## src/rtl/robo_wall_follower.sv

```systemverilog
// robo_wall_follower
//   Left-hand wall-following navigation controller for the grid-maze robot.
//   Consumes the head/left wall bits from the map model and issues one-cycle
//   move commands plus the current heading. Tracks its own row/column and
//   stops on the goal cell, on step-budget exhaustion, or when enclosed.
//
// Ports
//   i_clock        only clock
//   i_reset        synchronous, active-high reset
//   i_start        begin navigation (sampled only in IDLE)
//   i_head         1 = wall directly ahead
//   i_left         1 = wall to the left
//   o_acao[2:0]    move pulse: 001 row-1, 010 col-1, 011 row+1, 100 col+1, 000 none
//   o_orientacao   heading: 001 N, 010 W, 011 E, 100 S
//   o_busy         high from start acceptance until DONE/FAIL
//   o_done         sticky, goal reached
//   o_fail         sticky, budget exhausted or enclosed
//   o_steps[15:0]  moves issued (saturating)
//   o_row, o_col   tracked position
//
// state  | meaning
// IDLE   | waiting for start, heading at INIT_ORI
// WAIT   | settle counter running, map updating sensors for the new pose
// DECIDE | sample head/left once and apply the left-hand rule
// DONE   | goal reached, outputs hold until reset
// FAIL   | budget exhausted or enclosed, outputs hold until reset
module robo_wall_follower #(
  parameter int unsigned INIT_ROW  = 1,
  parameter int unsigned INIT_COL  = 1,
  parameter logic [2:0]  INIT_ORI  = 3'b011,
  parameter int unsigned GOAL_ROW  = 18,
  parameter int unsigned GOAL_COL  = 18,
  parameter int unsigned SETTLE    = 2,
  parameter int unsigned MAX_STEPS = 1000
) (
  input  logic        i_clock,
  input  logic        i_reset,
  input  logic        i_start,
  input  logic        i_head,
  input  logic        i_left,
  output logic [2:0]  o_acao,
  output logic [2:0]  o_orientacao,
  output logic        o_busy,
  output logic        o_done,
  output logic        o_fail,
  output logic [15:0] o_steps,
  output logic [7:0]  o_row,
  output logic [7:0]  o_col
);

  localparam logic [2:0] ORI_N = 3'b001;
  localparam logic [2:0] ORI_W = 3'b010;
  localparam logic [2:0] ORI_E = 3'b011;
  localparam logic [2:0] ORI_S = 3'b100;

  localparam logic [2:0] ACT_NONE    = 3'b000;
  localparam logic [2:0] ACT_ROW_DEC = 3'b001;
  localparam logic [2:0] ACT_COL_DEC = 3'b010;
  localparam logic [2:0] ACT_ROW_INC = 3'b011;
  localparam logic [2:0] ACT_COL_INC = 3'b100;

  typedef enum logic [2:0] {S_IDLE, S_WAIT, S_DECIDE, S_DONE, S_FAIL} state_t;

  function automatic logic [2:0] turn_left(input logic [2:0] ori);
    logic [2:0] res;
    case (ori)
      ORI_N:   res = ORI_W;
      ORI_W:   res = ORI_S;
      ORI_S:   res = ORI_E;
      ORI_E:   res = ORI_N;
      default: res = ori;
    endcase
    return res;
  endfunction

  function automatic logic [2:0] turn_right(input logic [2:0] ori);
    logic [2:0] res;
    case (ori)
      ORI_N:   res = ORI_E;
      ORI_E:   res = ORI_S;
      ORI_S:   res = ORI_W;
      ORI_W:   res = ORI_N;
      default: res = ori;
    endcase
    return res;
  endfunction

  // Heading and move codes differ for E/S, so this is not an identity map.
  function automatic logic [2:0] fwd(input logic [2:0] ori);
    logic [2:0] res;
    case (ori)
      ORI_N:   res = ACT_ROW_DEC;
      ORI_W:   res = ACT_COL_DEC;
      ORI_E:   res = ACT_COL_INC;
      ORI_S:   res = ACT_ROW_INC;
      default: res = ACT_NONE;
    endcase
    return res;
  endfunction

  state_t      r_state, w_state;
  logic [15:0] r_cnt, w_cnt;
  logic [2:0]  r_rturn, w_rturn;
  logic [2:0]  r_acao, w_acao;
  logic [2:0]  r_ori, w_ori;
  logic        r_busy, w_busy;
  logic        r_done, w_done;
  logic        r_fail, w_fail;
  logic [15:0] r_steps, w_steps;
  logic [7:0]  r_row, w_row;
  logic [7:0]  r_col, w_col;

  logic        w_mv_en;
  logic [2:0]  w_mv_ori;
  logic        w_at_goal;

  assign w_at_goal = (r_row == 8'(GOAL_ROW)) && (r_col == 8'(GOAL_COL));

  always_comb begin
    w_state  = r_state;
    w_cnt    = r_cnt;
    w_rturn  = r_rturn;
    w_acao   = ACT_NONE;
    w_ori    = r_ori;
    w_busy   = r_busy;
    w_done   = r_done;
    w_fail   = r_fail;
    w_steps  = r_steps;
    w_row    = r_row;
    w_col    = r_col;
    w_mv_en  = 1'b0;
    w_mv_ori = r_ori;

    case (r_state)
      S_IDLE: begin
        if (i_start) begin
          w_state = S_WAIT;
          w_cnt   = 16'(SETTLE);
          w_busy  = 1'b1;
        end
      end
      S_WAIT: begin
        if (r_cnt <= 16'd1) w_state = S_DECIDE;
        else                w_cnt   = r_cnt - 16'd1;
      end
      S_DECIDE: begin
        if (w_at_goal) begin
          w_state = S_DONE;
          w_busy  = 1'b0;
          w_done  = 1'b1;
        end else if (r_steps == 16'(MAX_STEPS)) begin
          w_state = S_FAIL;
          w_busy  = 1'b0;
          w_fail  = 1'b1;
        end else if (!i_left) begin
          w_ori    = turn_left(r_ori);
          w_mv_ori = turn_left(r_ori);
          w_mv_en  = 1'b1;
        end else if (!i_head) begin
          w_mv_en  = 1'b1;
        end else begin
          w_ori   = turn_right(r_ori);
          w_rturn = r_rturn + 3'd1;
          // Fourth consecutive right turn without a move: all sides walled.
          if (r_rturn == 3'd3) begin
            w_state = S_FAIL;
            w_busy  = 1'b0;
            w_fail  = 1'b1;
          end else begin
            w_state = S_WAIT;
            w_cnt   = 16'(SETTLE);
          end
        end
      end
      S_DONE, S_FAIL: begin
        w_state = r_state;
      end
      default: w_state = S_IDLE;
    endcase

    if (w_mv_en) begin
      w_acao = fwd(w_mv_ori);
      case (w_acao)
        ACT_ROW_DEC: w_row = r_row - 8'd1;
        ACT_ROW_INC: w_row = r_row + 8'd1;
        ACT_COL_DEC: w_col = r_col - 8'd1;
        ACT_COL_INC: w_col = r_col + 8'd1;
        default:     w_row = r_row;
      endcase
      if (r_steps != 16'hFFFF) w_steps = r_steps + 16'd1;
      w_rturn = 3'd0;
      w_state = S_WAIT;
      w_cnt   = 16'(SETTLE);
    end
  end

  always_ff @(posedge i_clock) begin
    if (i_reset) begin
      r_state <= S_IDLE;
      r_cnt   <= 16'd0;
      r_rturn <= 3'd0;
      r_acao  <= ACT_NONE;
      r_ori   <= INIT_ORI;
      r_busy  <= 1'b0;
      r_done  <= 1'b0;
      r_fail  <= 1'b0;
      r_steps <= 16'd0;
      r_row   <= 8'(INIT_ROW);
      r_col   <= 8'(INIT_COL);
    end else begin
      r_state <= w_state;
      r_cnt   <= w_cnt;
      r_rturn <= w_rturn;
      r_acao  <= w_acao;
      r_ori   <= w_ori;
      r_busy  <= w_busy;
      r_done  <= w_done;
      r_fail  <= w_fail;
      r_steps <= w_steps;
      r_row   <= w_row;
      r_col   <= w_col;
    end
  end

  assign o_acao       = r_acao;
  assign o_orientacao = r_ori;
  assign o_busy       = r_busy;
  assign o_done       = r_done;
  assign o_fail       = r_fail;
  assign o_steps      = r_steps;
  assign o_row        = r_row;
  assign o_col        = r_col;

endmodule

```

## config.mk

```make
export PLATFORM = asap7
export DESIGN_NAME = robo_wall_follower
export DESIGN_NICKNAME = d
export VERILOG_FILES = /design/src/rtl/robo_wall_follower.sv
export SDC_FILE = /design/constraint.sdc
export NUM_CORES = 1
export LEC_CHECK = 0
export BUFFER_PORTS_ARGS = -buffer_cell BUFx2_ASAP7_75t_R
export CAP_MARGIN = 25
export CORE_ASPECT_RATIO = 1.4
export CORE_UTILIZATION = 63
export CORNER = BC
export CTS_BUF_LIST = BUFx4_ASAP7_75t_R
export DETAILED_ROUTE_END_ITERATION = 10
export PLACE_DENSITY = 0.84
export REMOVE_ABC_BUFFERS = 1
export SKIP_CTS_REPAIR_TIMING = 1
export SLEW_MARGIN = 40
export SYNTH_ARGS = -nofsm -noshare
export SYNTH_HDL_FRONTEND = slang
export SYNTH_SLANG_ARGS = --single-unit
```

## constraint.sdc

```tcl
# times in ps, capacitances in fF
create_clock -name i_clock -period 610 [get_ports i_clock]
set_clock_uncertainty 15 [all_clocks]
set_input_delay 91.5 -clock i_clock [delete_from_list [all_inputs] [get_ports i_clock]]
set_output_delay 91.5 -clock i_clock [all_outputs]
set_load 2 [all_outputs]
```

* Word-level counts from Yosys, hierarchy flattened *
Index checks and enable logic that the tools add are counted.

storage, ports and cells
  flip-flop bits (word level) = 63
  latch bits = 0
  RAM bits = 0
  memory bits (read-only) = 0
  input bits = 5
  output and inout bits = 41
  memories kept = 0

cells by class
  add/subtract/negate cells = 7
  $mul = 0
  divide/modulo/power cells = 0
  magnitude comparators = 1
  equal/unequal tests = 45
  shift-type cells = 0
  mux-type cells = 46
  bitwise logic cells = 4
  reductions and logical operators = 25

operator list
  operator                                               number
  two-way mux 16 bit                                     7
  case mux 16 bit (3 select lines)                       1
  case mux 3 bit (4 select lines)                        4
  two-way mux 3 bit                                      14
  case mux 8 bit (2 select lines)                        2
  AND reduction 5 bit                                    6
  == test 3 x 2 -> 1 bit (second input constant)         9
  inequality test 3 bit (second input constant)          8
  inequality test 2 bit (second input constant)          10
  adder 16 x 1 -> 16 bit (second input constant)         1
  adder 8 x 1 -> 8 bit (second input constant)           2
  == test 16 x 10 -> 1 bit (second input constant)       1
  == test 8 x 5 -> 1 bit (second input constant)         2
  <= comparator 16 x 1 -> 1 bit (second input constant)  1
  two-way mux 1 bit                                      16
  inequality test 16 bit (second input constant)         1
  AND reduction 8 bit                                    2
  subtractor 16 x 1 -> 16 bit (second input constant)    1
  subtractor 8 x 1 -> 8 bit (second input constant)      2
  == test 3 x 1 -> 1 bit (second input constant)         4
  == test 3 bit (second input constant)                  4
  inequality test 4 bit (second input constant)          3
  nonzero test 2 bit                                     6
  inequality test 5 bit (second input constant)          2
  other kinds (11)                                       19

* Longest topological paths before layout *
Gate-level depths: netlist of the first run.

  depth in word-level cells = 12
  depth in mapped cells = 13
  gate-level depth less buffers = 11

* Least setup slack after synthesis of the first run *
No wires, ideal clock.

  path kind = input port to flip-flop
  from = input port i_left
  to = register r_col[4], in the netlist o_col[4]
  library setup time = 15.0 ps
  data arrival time = 331.5 ps
  setup slack = 248.4 ps
  cell stages on the path = 12
  buffers on the path = 1
  path through = BUFx2 > INVx1 > AND4x1 > OA21x2 > NAND2x1 > AND2x2 > FAx1 > INVx1 > OR5x1 > AO21x1 > XNOR2x2 > AND2x2

on the way
  word-level cells in the longest chain between the ends = 10
  elaborated cells between the ends (all ways) = 19
  those cells by class = 6 x eq/ne; 11 x mux; 2 x reduce/logical

ends and longest elaborated chain
  what                                                            RTL line  source
  start: declaration                                              40        input logic i_left,
  two-way mux 3 bit                                               155       end else if (!i_left) begin
  two-way mux 3 bit                                               151       end else if (r_steps == 16'(MAX_STEPS)) begin
  two-way mux 3 bit                                               147       if (w_at_goal) begin
  two-way mux 3 bit                                               134       case (r_state)
  == test 3 bit (tied with other cells)                           91        case (ori)
  case mux 3 bit (4 select lines)                                 91
  two-way mux 3 bit                                               181       if (w_mv_en) begin
  == test 3 bit / == test 3 x 2 -> 1 bit (equally long branches)  183       case (w_acao)
  nonzero test 2 bit (no source line)                             --
  AND reduction 2 bit (no source line)                            --
  end signal: assignment                                          209       r_col <= 8'(INIT_COL);
  end signal: assignment                                          221       r_col <= w_col;
  end: declaration                                                111       logic [7:0] r_col, w_col;

Parallel ways exist; a longest one is shown, timed or not. The select of a mux whose other input is x is not followed.
A chain may end at the register's enable or synchronous reset.

* Final worst setup path of the first run *
  from = register r_row[2], in the netlist o_row[2]
  to = register r_row[6], in the netlist o_row[6]

on the way
  word-level cells in the longest chain between the ends = 10
  elaborated cells between the ends (all ways) = 19
  those cells by class = 2 x add/sub; 7 x eq/ne; 7 x mux; 3 x reduce/logical

ends and longest elaborated chain
  what                                                                     RTL line  source
  start: declaration                                                       110       logic [7:0] r_row, w_row;
  start signal: assignment                                                 208       r_row <= 8'(INIT_ROW);
  start signal: assignment                                                 220       r_row <= w_row;
  == test 8 x 5 -> 1 bit                                                   117       assign w_at_goal = (r_row == 8'(GOAL_ROW)) && (r_col == 8'(GOAL_COL));
  logical AND 1 bit                                                        117
  two-way mux 3 bit                                                        147
  two-way mux 3 bit                                                        134
  == test 3 bit (tied with other cells)                                    91
  case mux 3 bit (4 select lines)                                          91
  two-way mux 3 bit                                                        181
  == test 3 x 2 -> 1 bit / == test 3 x 1 -> 1 bit (equally long branches)  183
  nonzero test 2 bit (no source line)                                      --
  AND reduction 2 bit (no source line)                                     --

Parallel ways exist; a longest one is shown, timed or not. The select of a mux whose other input is x is not followed.

==> results of run 1 <==
-- layout make-up --
class | count | area share
clock buffers | 9 | 0.0150
clock inverters | 7 | 0.00808
inverters | 65 | 0.0464
multi-input cells | 314 | 0.537
flip-flops and latches | 63 | 0.300
well taps | 82 | 0.0390
repair buffers | 46 | 0.0549
-- cells by family after synthesis --
logic type      share of synthesized area
flops                               0.326
buf+inv                            0.0900
fa+ha+maj                         0.00724
simple gates                        0.332
xor+xnor                           0.0634
compound gates                      0.181
-- cell usage in the layout (no fill, tap or decap), drive strengths merged --
cell     n
INV     72
DFFHQN  63
BUF     55
AND2    35
AND3    33
NAND2   31
AO21    28
OR3     26
NOR2    22
XNOR2   21
OA21    19
AND4    18
OAI21   12
OR4     10
OA211    9
OR2      8
AOI21    8
AND5     8
OR5      7
AOI211   5
AO32     4
AO221    2
FA       2
AOI221   1
AO211    1
AO22     1
AO31     1
NOR3     1
XOR2     1
-- synth_stat cells (2+ instances only) --
library cell	n	share of area
OR2x2	8	0.012
AND5x1	7	0.014
AND2x4	3	0.0078
OA21x2	19	0.034
AOI21x1	8	0.017
AND3x1	33	0.051
AOI211x1	5	0.016
OAI21x1	12	0.025
BUFx6f	6	0.016
AND2x2	32	0.050
XNOR2x1	3	0.0093
OA211x2	9	0.019
INVx1	65	0.050
OR4x1	10	0.018
AND4x1	15	0.027
XNOR2x2	18	0.051
AO32x1	4	0.0083
DFFHQNx1	63	0.33
NOR2x1	22	0.034
OR5x1	7	0.014
OR3x1	25	0.039
NAND2x1	31	0.048
AND4x2	3	0.0062
FAx1	2	0.0072
AO21x1	27	0.042
AO221x1	2	0.0052
BUFx2	17	0.022
-- sequential cells by signal, indices dropped and copies added (netlist names) --
name,flops
o_busy,1
o_orientacao,3
o_col,8
o_steps,16
o_row,8
o_done,1
r_cnt,16
o_fail,1
o_acao,3
r_state,3
r_rturn,3
-- report_power, final --
part | switching (uW) | internal, uW | leakage (uW)
Clock | 61.5 | 40.4 | 0.00101
Combinational | 155 | 176 | 0.0284
Sequential | 37.4 | 206 | 0.0102
Total | 254 | 422 | 0.0396
-- stage by stage --
stage | util | cells | power (uW) | hold slack, ps
floorplan | - | 442 | 541 | 17.4
global placement | 0.682 | 570 | 572 | 19.1
detailed placement | 0.682 | 570 | 577 | 19.7
CTS | 0.698 | 586 | 675 | 19.9
global route | 0.698 | 586 | 696 | 20.5
finish | 0.698 | 586 | 676 | 20.0
-- per-layer routing --
layer | global-route usage | wire length, um | vias up
M5 | 0.0240 | 22 | 0
M7 | 0 | 0 | -
M6 | 0 | 0 | 0
M4 | 0.0327 | 80 | 36
M1 | - | - | 1652
M3 | 0.221 | 578 | 221
M2 | 0.187 | 347 | 2215
-- path summary, 6_finish.rpt --
kind                            slack (ps)   endpoint      start
worst max-delay path                   208   o_row[6]   o_row[2]
worst min-delay path                    20  r_cnt[15]  r_cnt[15]
worst max register to register         208   o_row[6]   o_row[2]
worst min register to register          20  r_cnt[15]  r_cnt[15]
-- critical path: cells and delay by family, from the launching register on --
family / cells / cell delay (ps)
AOI/OAI and AO/OA: 3 / 107
adders and majority gates: 1 / 45
DFF: 1 / 65
and+or+nand+nor: 7 / 159
==> reports/results.txt, run 1 <==
sequential area share after synthesis: 0.326
first-pass GRT wire length: 1.69 mm
Root Buffer: BUFx4
die area: 132 um2
slowest stage delay, CP: 65 ps
critical path required time: 634 ps
worst hold path type: reg -> reg
gpl congestion: 0.555
Yosys Warn Count: 1
period utilisation layout: 0.659
vias in the first global route: 3829
startpoint types: register
Die Wd: 10.0 um
Crit Path Category: reg -> reg
Cell Pwr Density: 11000 nW/um2
maximum VDD drop: 2750 uV
crit path cell chain: AND4x1 > AND4x2 > AOI211x1 > AND4x1 > OAI21x1 > FAx1 > AND5x1 > NAND2x1 > OA21x2 > OR3x1 > AND3x1
share of layout cells above drive strength 1: 0.317
final hold violations: 0
FILL cells: 465
Die Height: 13.2 um
vias per cell: 7.04
Setup crit end kind: register
Inserted Clock Buffers: 9
routed length per instance: 1.76 um
max cap viols: 0
Pleak: 0.0396 uW
Area growth syn-to-layout: 8.77%
Mean Syn Cell Area: 0.121 um2
final wirelength: 1.03 mm
Post-Layout Inst Area: 61.3 um2
largest net degree at the start of global routing: 39
num ports: 46
FFs w/ async S/R, synth: 0
synthesized area: 56.4 um2
Clock Path Buffers: 2
Final Slew Violations: 0
Routed Antenna Nets: 0
final setup violation count: 0
drt pass-1 iters: 2
area of the multi-input gates: 32.9 um2
Reg clk slew, reported paths: 16 ps
Clk Latency, worst-skew pair: 47 ps
achievable clock frequency: 2490 MHz
Post-Route Setup TNS: 0 ps
status: finished clean
Synth Instances: 466
final worst slack: 208 ps
placed cell areas: 59.9 um2
crit path time final: 402 ps
CTS tree: done
critical path's slowest cell: DFFHQNx1
DR DRC count: 0
Top FF cell, synth: DFFHQNx1
H-tree depth: 3
crit path max fanout: 12
Seq cells post-synth: 63
First DRT Iteration DRCs: 109
Synth cell types: 37
initial core utilization: 0.642
RSZ-0062 raised after global routing: no
CTS sink count: 63
All-Layer GR Usage: 0.0966
final net count: 506
Hold Path Depth: 1
GRT overflow: 0
Worst path most repeated cell: AND4x1
num rows: 41
Port Buffers: 45
arrival time worst endpoint: 426 ps
Detailed Place HPWL: 776 um
antenna cells: 0
Register-to-Register Path Depth: 11
Core Region: 87.9 um2
FF/Latch Area: 18.4 um2
Slew @ Worst Pin: 96.2 ps
headroom to the max-slew limit: 0.699
overall via count from detail_route: 4124
Place WS: 209 ps
Note: power is estimated with default switching activity, not from simulation.
==> run 2: changes to the inputs <==
CORE_UTILIZATION = 55   (was 63)
PLACE_DENSITY = 0.78   (was 0.84)
clock period = 330 ps   (was 610 ps; I/O delays follow)
==> reports/results.txt, run 2 (synthesis gave the netlist of run 1 again) <==
status: finished clean
All-Layer GR Usage: 0.0924
Setup crit end kind: register
Die Height: 14.0 um
Flop pwr share: 0.342
Detailed Place HPWL: 850 um
most common cell after layout, fill and taps aside: INVx1
final worst slack: 10.1 ps
clock share of power: 0.148
max cap viols: 0
Root Buffer: BUFx4
drt pass-1 iters: 4
placed cell count: 607
gpl congestion: 0.553
largest net degree at the start of global routing: 39
first-pass GRT wire length: 1.78 mm
Port Buffers: 45
top cell family by delay on the critical path: simple AND/OR/NAND/NOR gates
headroom to the max-slew limit: 0.765
most frequent cells in the layout: 65 x INVx1, 63 x DFFHQNx1, 45 x BUFx2
Core Region: 101 um2
critical path's slowest cell: DFFHQNx1
Crit Path Category: reg -> reg
startpoint types: register
Routed Antenna Nets: 0
Area growth syn-to-layout: 13.9%
overall via count from detail_route: 4262
antenna cells: 0
Inserted Clock Buffers: 9
Slew @ Worst Pin: 75.2 ps
crit path max fanout: 7
final setup violation count: 0
Place WS: 8.17 ps
vias in the first global route: 4096
final net count: 537
M4 wire length: 80 um
critical path required time: 355 ps
combinational power share: 0.510
Pleak: 0.0437 uW
share of layout cells above drive strength 1: 0.357
achievable clock frequency: 3130 MHz
worst hold path type: in -> reg
WL M2: 365 um
FILL cells: 530
vias per cell: 6.84
DR DRC count: 0
slowest stage delay, CP: 43 ps
routed length per instance: 1.75 um
crit path cell chain: AND4x1 > AND4x2 > AOI211x1 > AO21x1 > AND2x2 > FAx1 > INVx1 > OR5x1 > AO21x1 > XNOR2x2 > AND2x2
Cell Pwr Density: 19900 nW/um2
Reg clk slew, reported paths: 16 ps
maximum VDD drop: 5810 uV
CTS tree: done
Int Pwr: 803 uW
arrival time worst endpoint: 345 ps
Non-Filler Instances: 623
Die Wd: 10.6 um
Net Sw Frac: 0.370
crit path time final: 320 ps
Clk Latency, worst-skew pair: 47 ps
final hold violations: 0
num rows: 44
tightest hold margin: 7.89 ps
RSZ-0062 raised after global routing: no
initial core utilization: 0.560
GRT overflow: 0
Post-Route Setup TNS: 0 ps
Sw Pwr: 472 uW
H-tree depth: 3
num ports: 46
final wirelength: 1.09 mm
die area: 148 um2
Routed M3 length: 605 um
Final Slew Violations: 0
period utilisation layout: 0.969
First DRT Iteration DRCs: 107
Critical path buffers and inverters: 1
CTS sink count: 63
Clock Path Buffers: 2
## run 2: changes by cell type in the layout (fill, tap and decap cells not counted)
cell   change
BUFx3     +31
## run 2: cell type report
cell class	instances	area [um2]	share of cell area
Clock buffer	9	0.919	0.0143
Clock inverter	7	0.496	0.00772
Timing Repair Buffer	77	6.08	0.0947
Inverter	65	2.84	0.0443
Sequential cell	63	18.4	0.286
Multi-Input combinational cell	314	32.9	0.513
Tap cell	88	2.57	0.0400
## run 2: final timing paths
path | from | end | slack (ps) | cells past startpoint
setup reg to reg | o_col[6] | o_col[4] | 10 | 11
hold reg to reg | r_cnt[15] | r_cnt[15] | 21 | 1
setup / recovery | o_col[6] | o_col[4] | 10 | 11
hold / removal | i_reset | r_rturn[2] | 8 | 2
## run 2: layer usage
metal,vias up,share of wire,track usage
M7,-,0,0
M5,0,0.038,0.0363
M3,230,0.55,0.210
M2,2269,0.33,0.176
M4,50,0.073,0.0215
M1,1713,-,-
M6,0,0,0
## run 2: power groups by stage
stage | Combinational (uW) | Clock (uW) | Sequential [uW]
after detailed placement | 646 | 0 | 447
final | 650 | 189 | 436
after global routing | 674 | 199 | 440
after floorplan | 549 | 0 | 451
after CTS | 649 | 189 | 436
after global placement | 640 | 0 | 445
## run 2: stage by stage
| step | total power [uW] | utilization | instance area [um2] |
|---|---|---|---|
| 3_3_place_gp | 1090 | 0.623 | 62.8 |
| 5_1_grt | 1310 | 0.638 | 64.2 |
| 2_1_floorplan | 1000 | - | 54.2 |
| 4_1_cts | 1270 | 0.638 | 64.2 |
| 3_5_place_dp | 1090 | 0.623 | 62.8 |
| 6_report | 1280 | 0.638 | 64.2 |
==> run 3: changes to the inputs <==
==> constraint.sdc (replaced) <==
# times in ps, capacitances in fF
create_clock -name i_clock -period 330 [get_ports i_clock]
set_clock_uncertainty 15 [all_clocks]
set_input_delay 16.5 -clock i_clock [delete_from_list [all_inputs] [get_ports i_clock]]
set_output_delay 16.5 -clock i_clock [all_outputs]
set_load 2 [all_outputs]
==> reports/results.txt, run 3 (synthesis gave the netlist of run 1 again) <==
status: finished clean
drt pass-1 iters: 2
achievable clock frequency: 3200 MHz
num rows: 44
All-Layer GR Usage: 0.0949
Hold Path Depth: 5
largest net degree at the start of global routing: 39
vias per cell: 6.84
period utilisation layout: 0.948
Area growth syn-to-layout: 14.4%
worst hold path type: in -> reg
CTS tree: done
DR DRC count: 0
Post-Layout Inst Area: 64.5 um2
H-tree depth: 3
Flop pwr share: 0.340
max cap viols: 0
antenna cells: 0
final worst slack: 17.2 ps
Sw Pwr: 464 uW
crit path max fanout: 6
gpl congestion: 0.570
final wirelength: 1.10 mm
Detailed Place HPWL: 861 um
most frequent cells in the layout: 65 x INVx1, 63 x DFFHQNx1, 49 x BUFx2
most common cell after layout, fill and taps aside: INVx1
initial core utilization: 0.560
final hold violations: 0
Place WS: 15.8 ps
headroom to the max-slew limit: 0.757
routed length per instance: 1.76 um
Die Height: 14.0 um
Register-to-Register Path Depth: 11
overall via count from detail_route: 4282
FF-to-FF End: o_col[4]
First DRT Iteration DRCs: 74
Routed Antenna Nets: 0
share of layout cells above drive strength 1: 0.361
min-delay src: i_reset
FF/Latch Area: 18.4 um2
Port Buffers: 45
Core Region: 101 um2
CTS sink count: 63
die area: 148 um2
Reg clk slew, reported paths: 16 ps
placed cell areas: 62.7 um2
WHS Endpoint: o_col[7]
final net count: 540
maximum VDD drop: 5290 uV
area of the multi-input gates: 32.9 um2
Setup crit end kind: register
combinational power share: 0.506
num ports: 46
Die Wd: 10.6 um
critical path required time: 354 ps
Int Pwr: 820 uW
Inserted Clock Buffers: 9
Slew @ Worst Pin: 77.8 ps
Net Sw Frac: 0.361
clock share of power: 0.154
FILL cells: 553
R2R Setup Slk: 17 ps
arrival time worst endpoint: 337 ps
Final Slew Violations: 0
GRT overflow: 0
Pleak: 0.0439 uW
Root Buffer: BUFx4
RSZ-0062 raised after global routing: no
Critical R2R Launch: o_steps[6]
first-pass GRT wire length: 1.82 mm
Cell Pwr Density: 19900 nW/um2
Clk Latency, worst-skew pair: 47 ps
final setup violation count: 0
startpoint types: register
vias in the first global route: 4103
crit path time final: 313 ps
Crit Path Category: reg -> reg
Clock Path Buffers: 2
[run 3: changes by cell type in the layout (fill, tap and decap cells not counted), sizes merged]
cell  delta
BUF      +6
INV      -3
[run 3: power groups by stage]
stage	logic, uW	registers (uW)	clock network, uW
2_1_floorplan	549	451	0
3_3_place_gp	640	446	0
3_5_place_dp	645	447	0
4_1_cts	649	436	200
5_1_grt	679	440	207
6_report	650	436	198
[run 3: critical path, cell delays in order (launching register included)]
cell and delay, ps:
DFFHQNx1 40, OR4x1 30, OR5x1 39, OA21x2 28
AO21x1 22, AND2x2 19, FAx1 19, INVx1 12
OR5x1 31, AO21x1 16, XNOR2x2 20, AND2x2 14
[run 3: area by class of cell]
type	instances	share of cell area
clock inverters	4	0.00429
repair buffers	80	0.0974
multi-input cells	314	0.511
flip-flops and latches	63	0.285
clock buffers	12	0.0190
well taps	88	0.0398
inverters	65	0.0441
[run 3: metrics by stage]
stage                     hold WS, ps   util  TNS, ps  std cells  power (uW)
after global routing             2.32  0.640        0        626        1330
after detailed placement         19.2  0.623        0        606        1090
after global placement           19.2  0.623        0        606        1090
after floorplan                 -2.18      -     -188        442        1000
final                            2.77  0.640        0        626        1280
after CTS                       -24.2  0.638        0        622        1280
[run 3: worst max path at each step]
stage | start | to | slack (ps) | cells after the start
after floorplan | o_row[2] | o_row[6] | -49 | 11
after global placement | o_steps[8] | o_col[4] | 17 | 11
after detailed placement | o_steps[7] | o_col[4] | 16 | 11
after CTS | o_steps[7] | o_col[4] | 18 | 11
after global routing | o_steps[6] | o_col[4] | 10 | 11
final | o_steps[6] | o_col[4] | 17 | 11
[run 3: routing by layer]
metal  GRT usage  wire length (um)
M2         0.177               367
M3         0.221               623
M4        0.0262                79
M5        0.0298                34
M6             0                 0
M7             0                 0
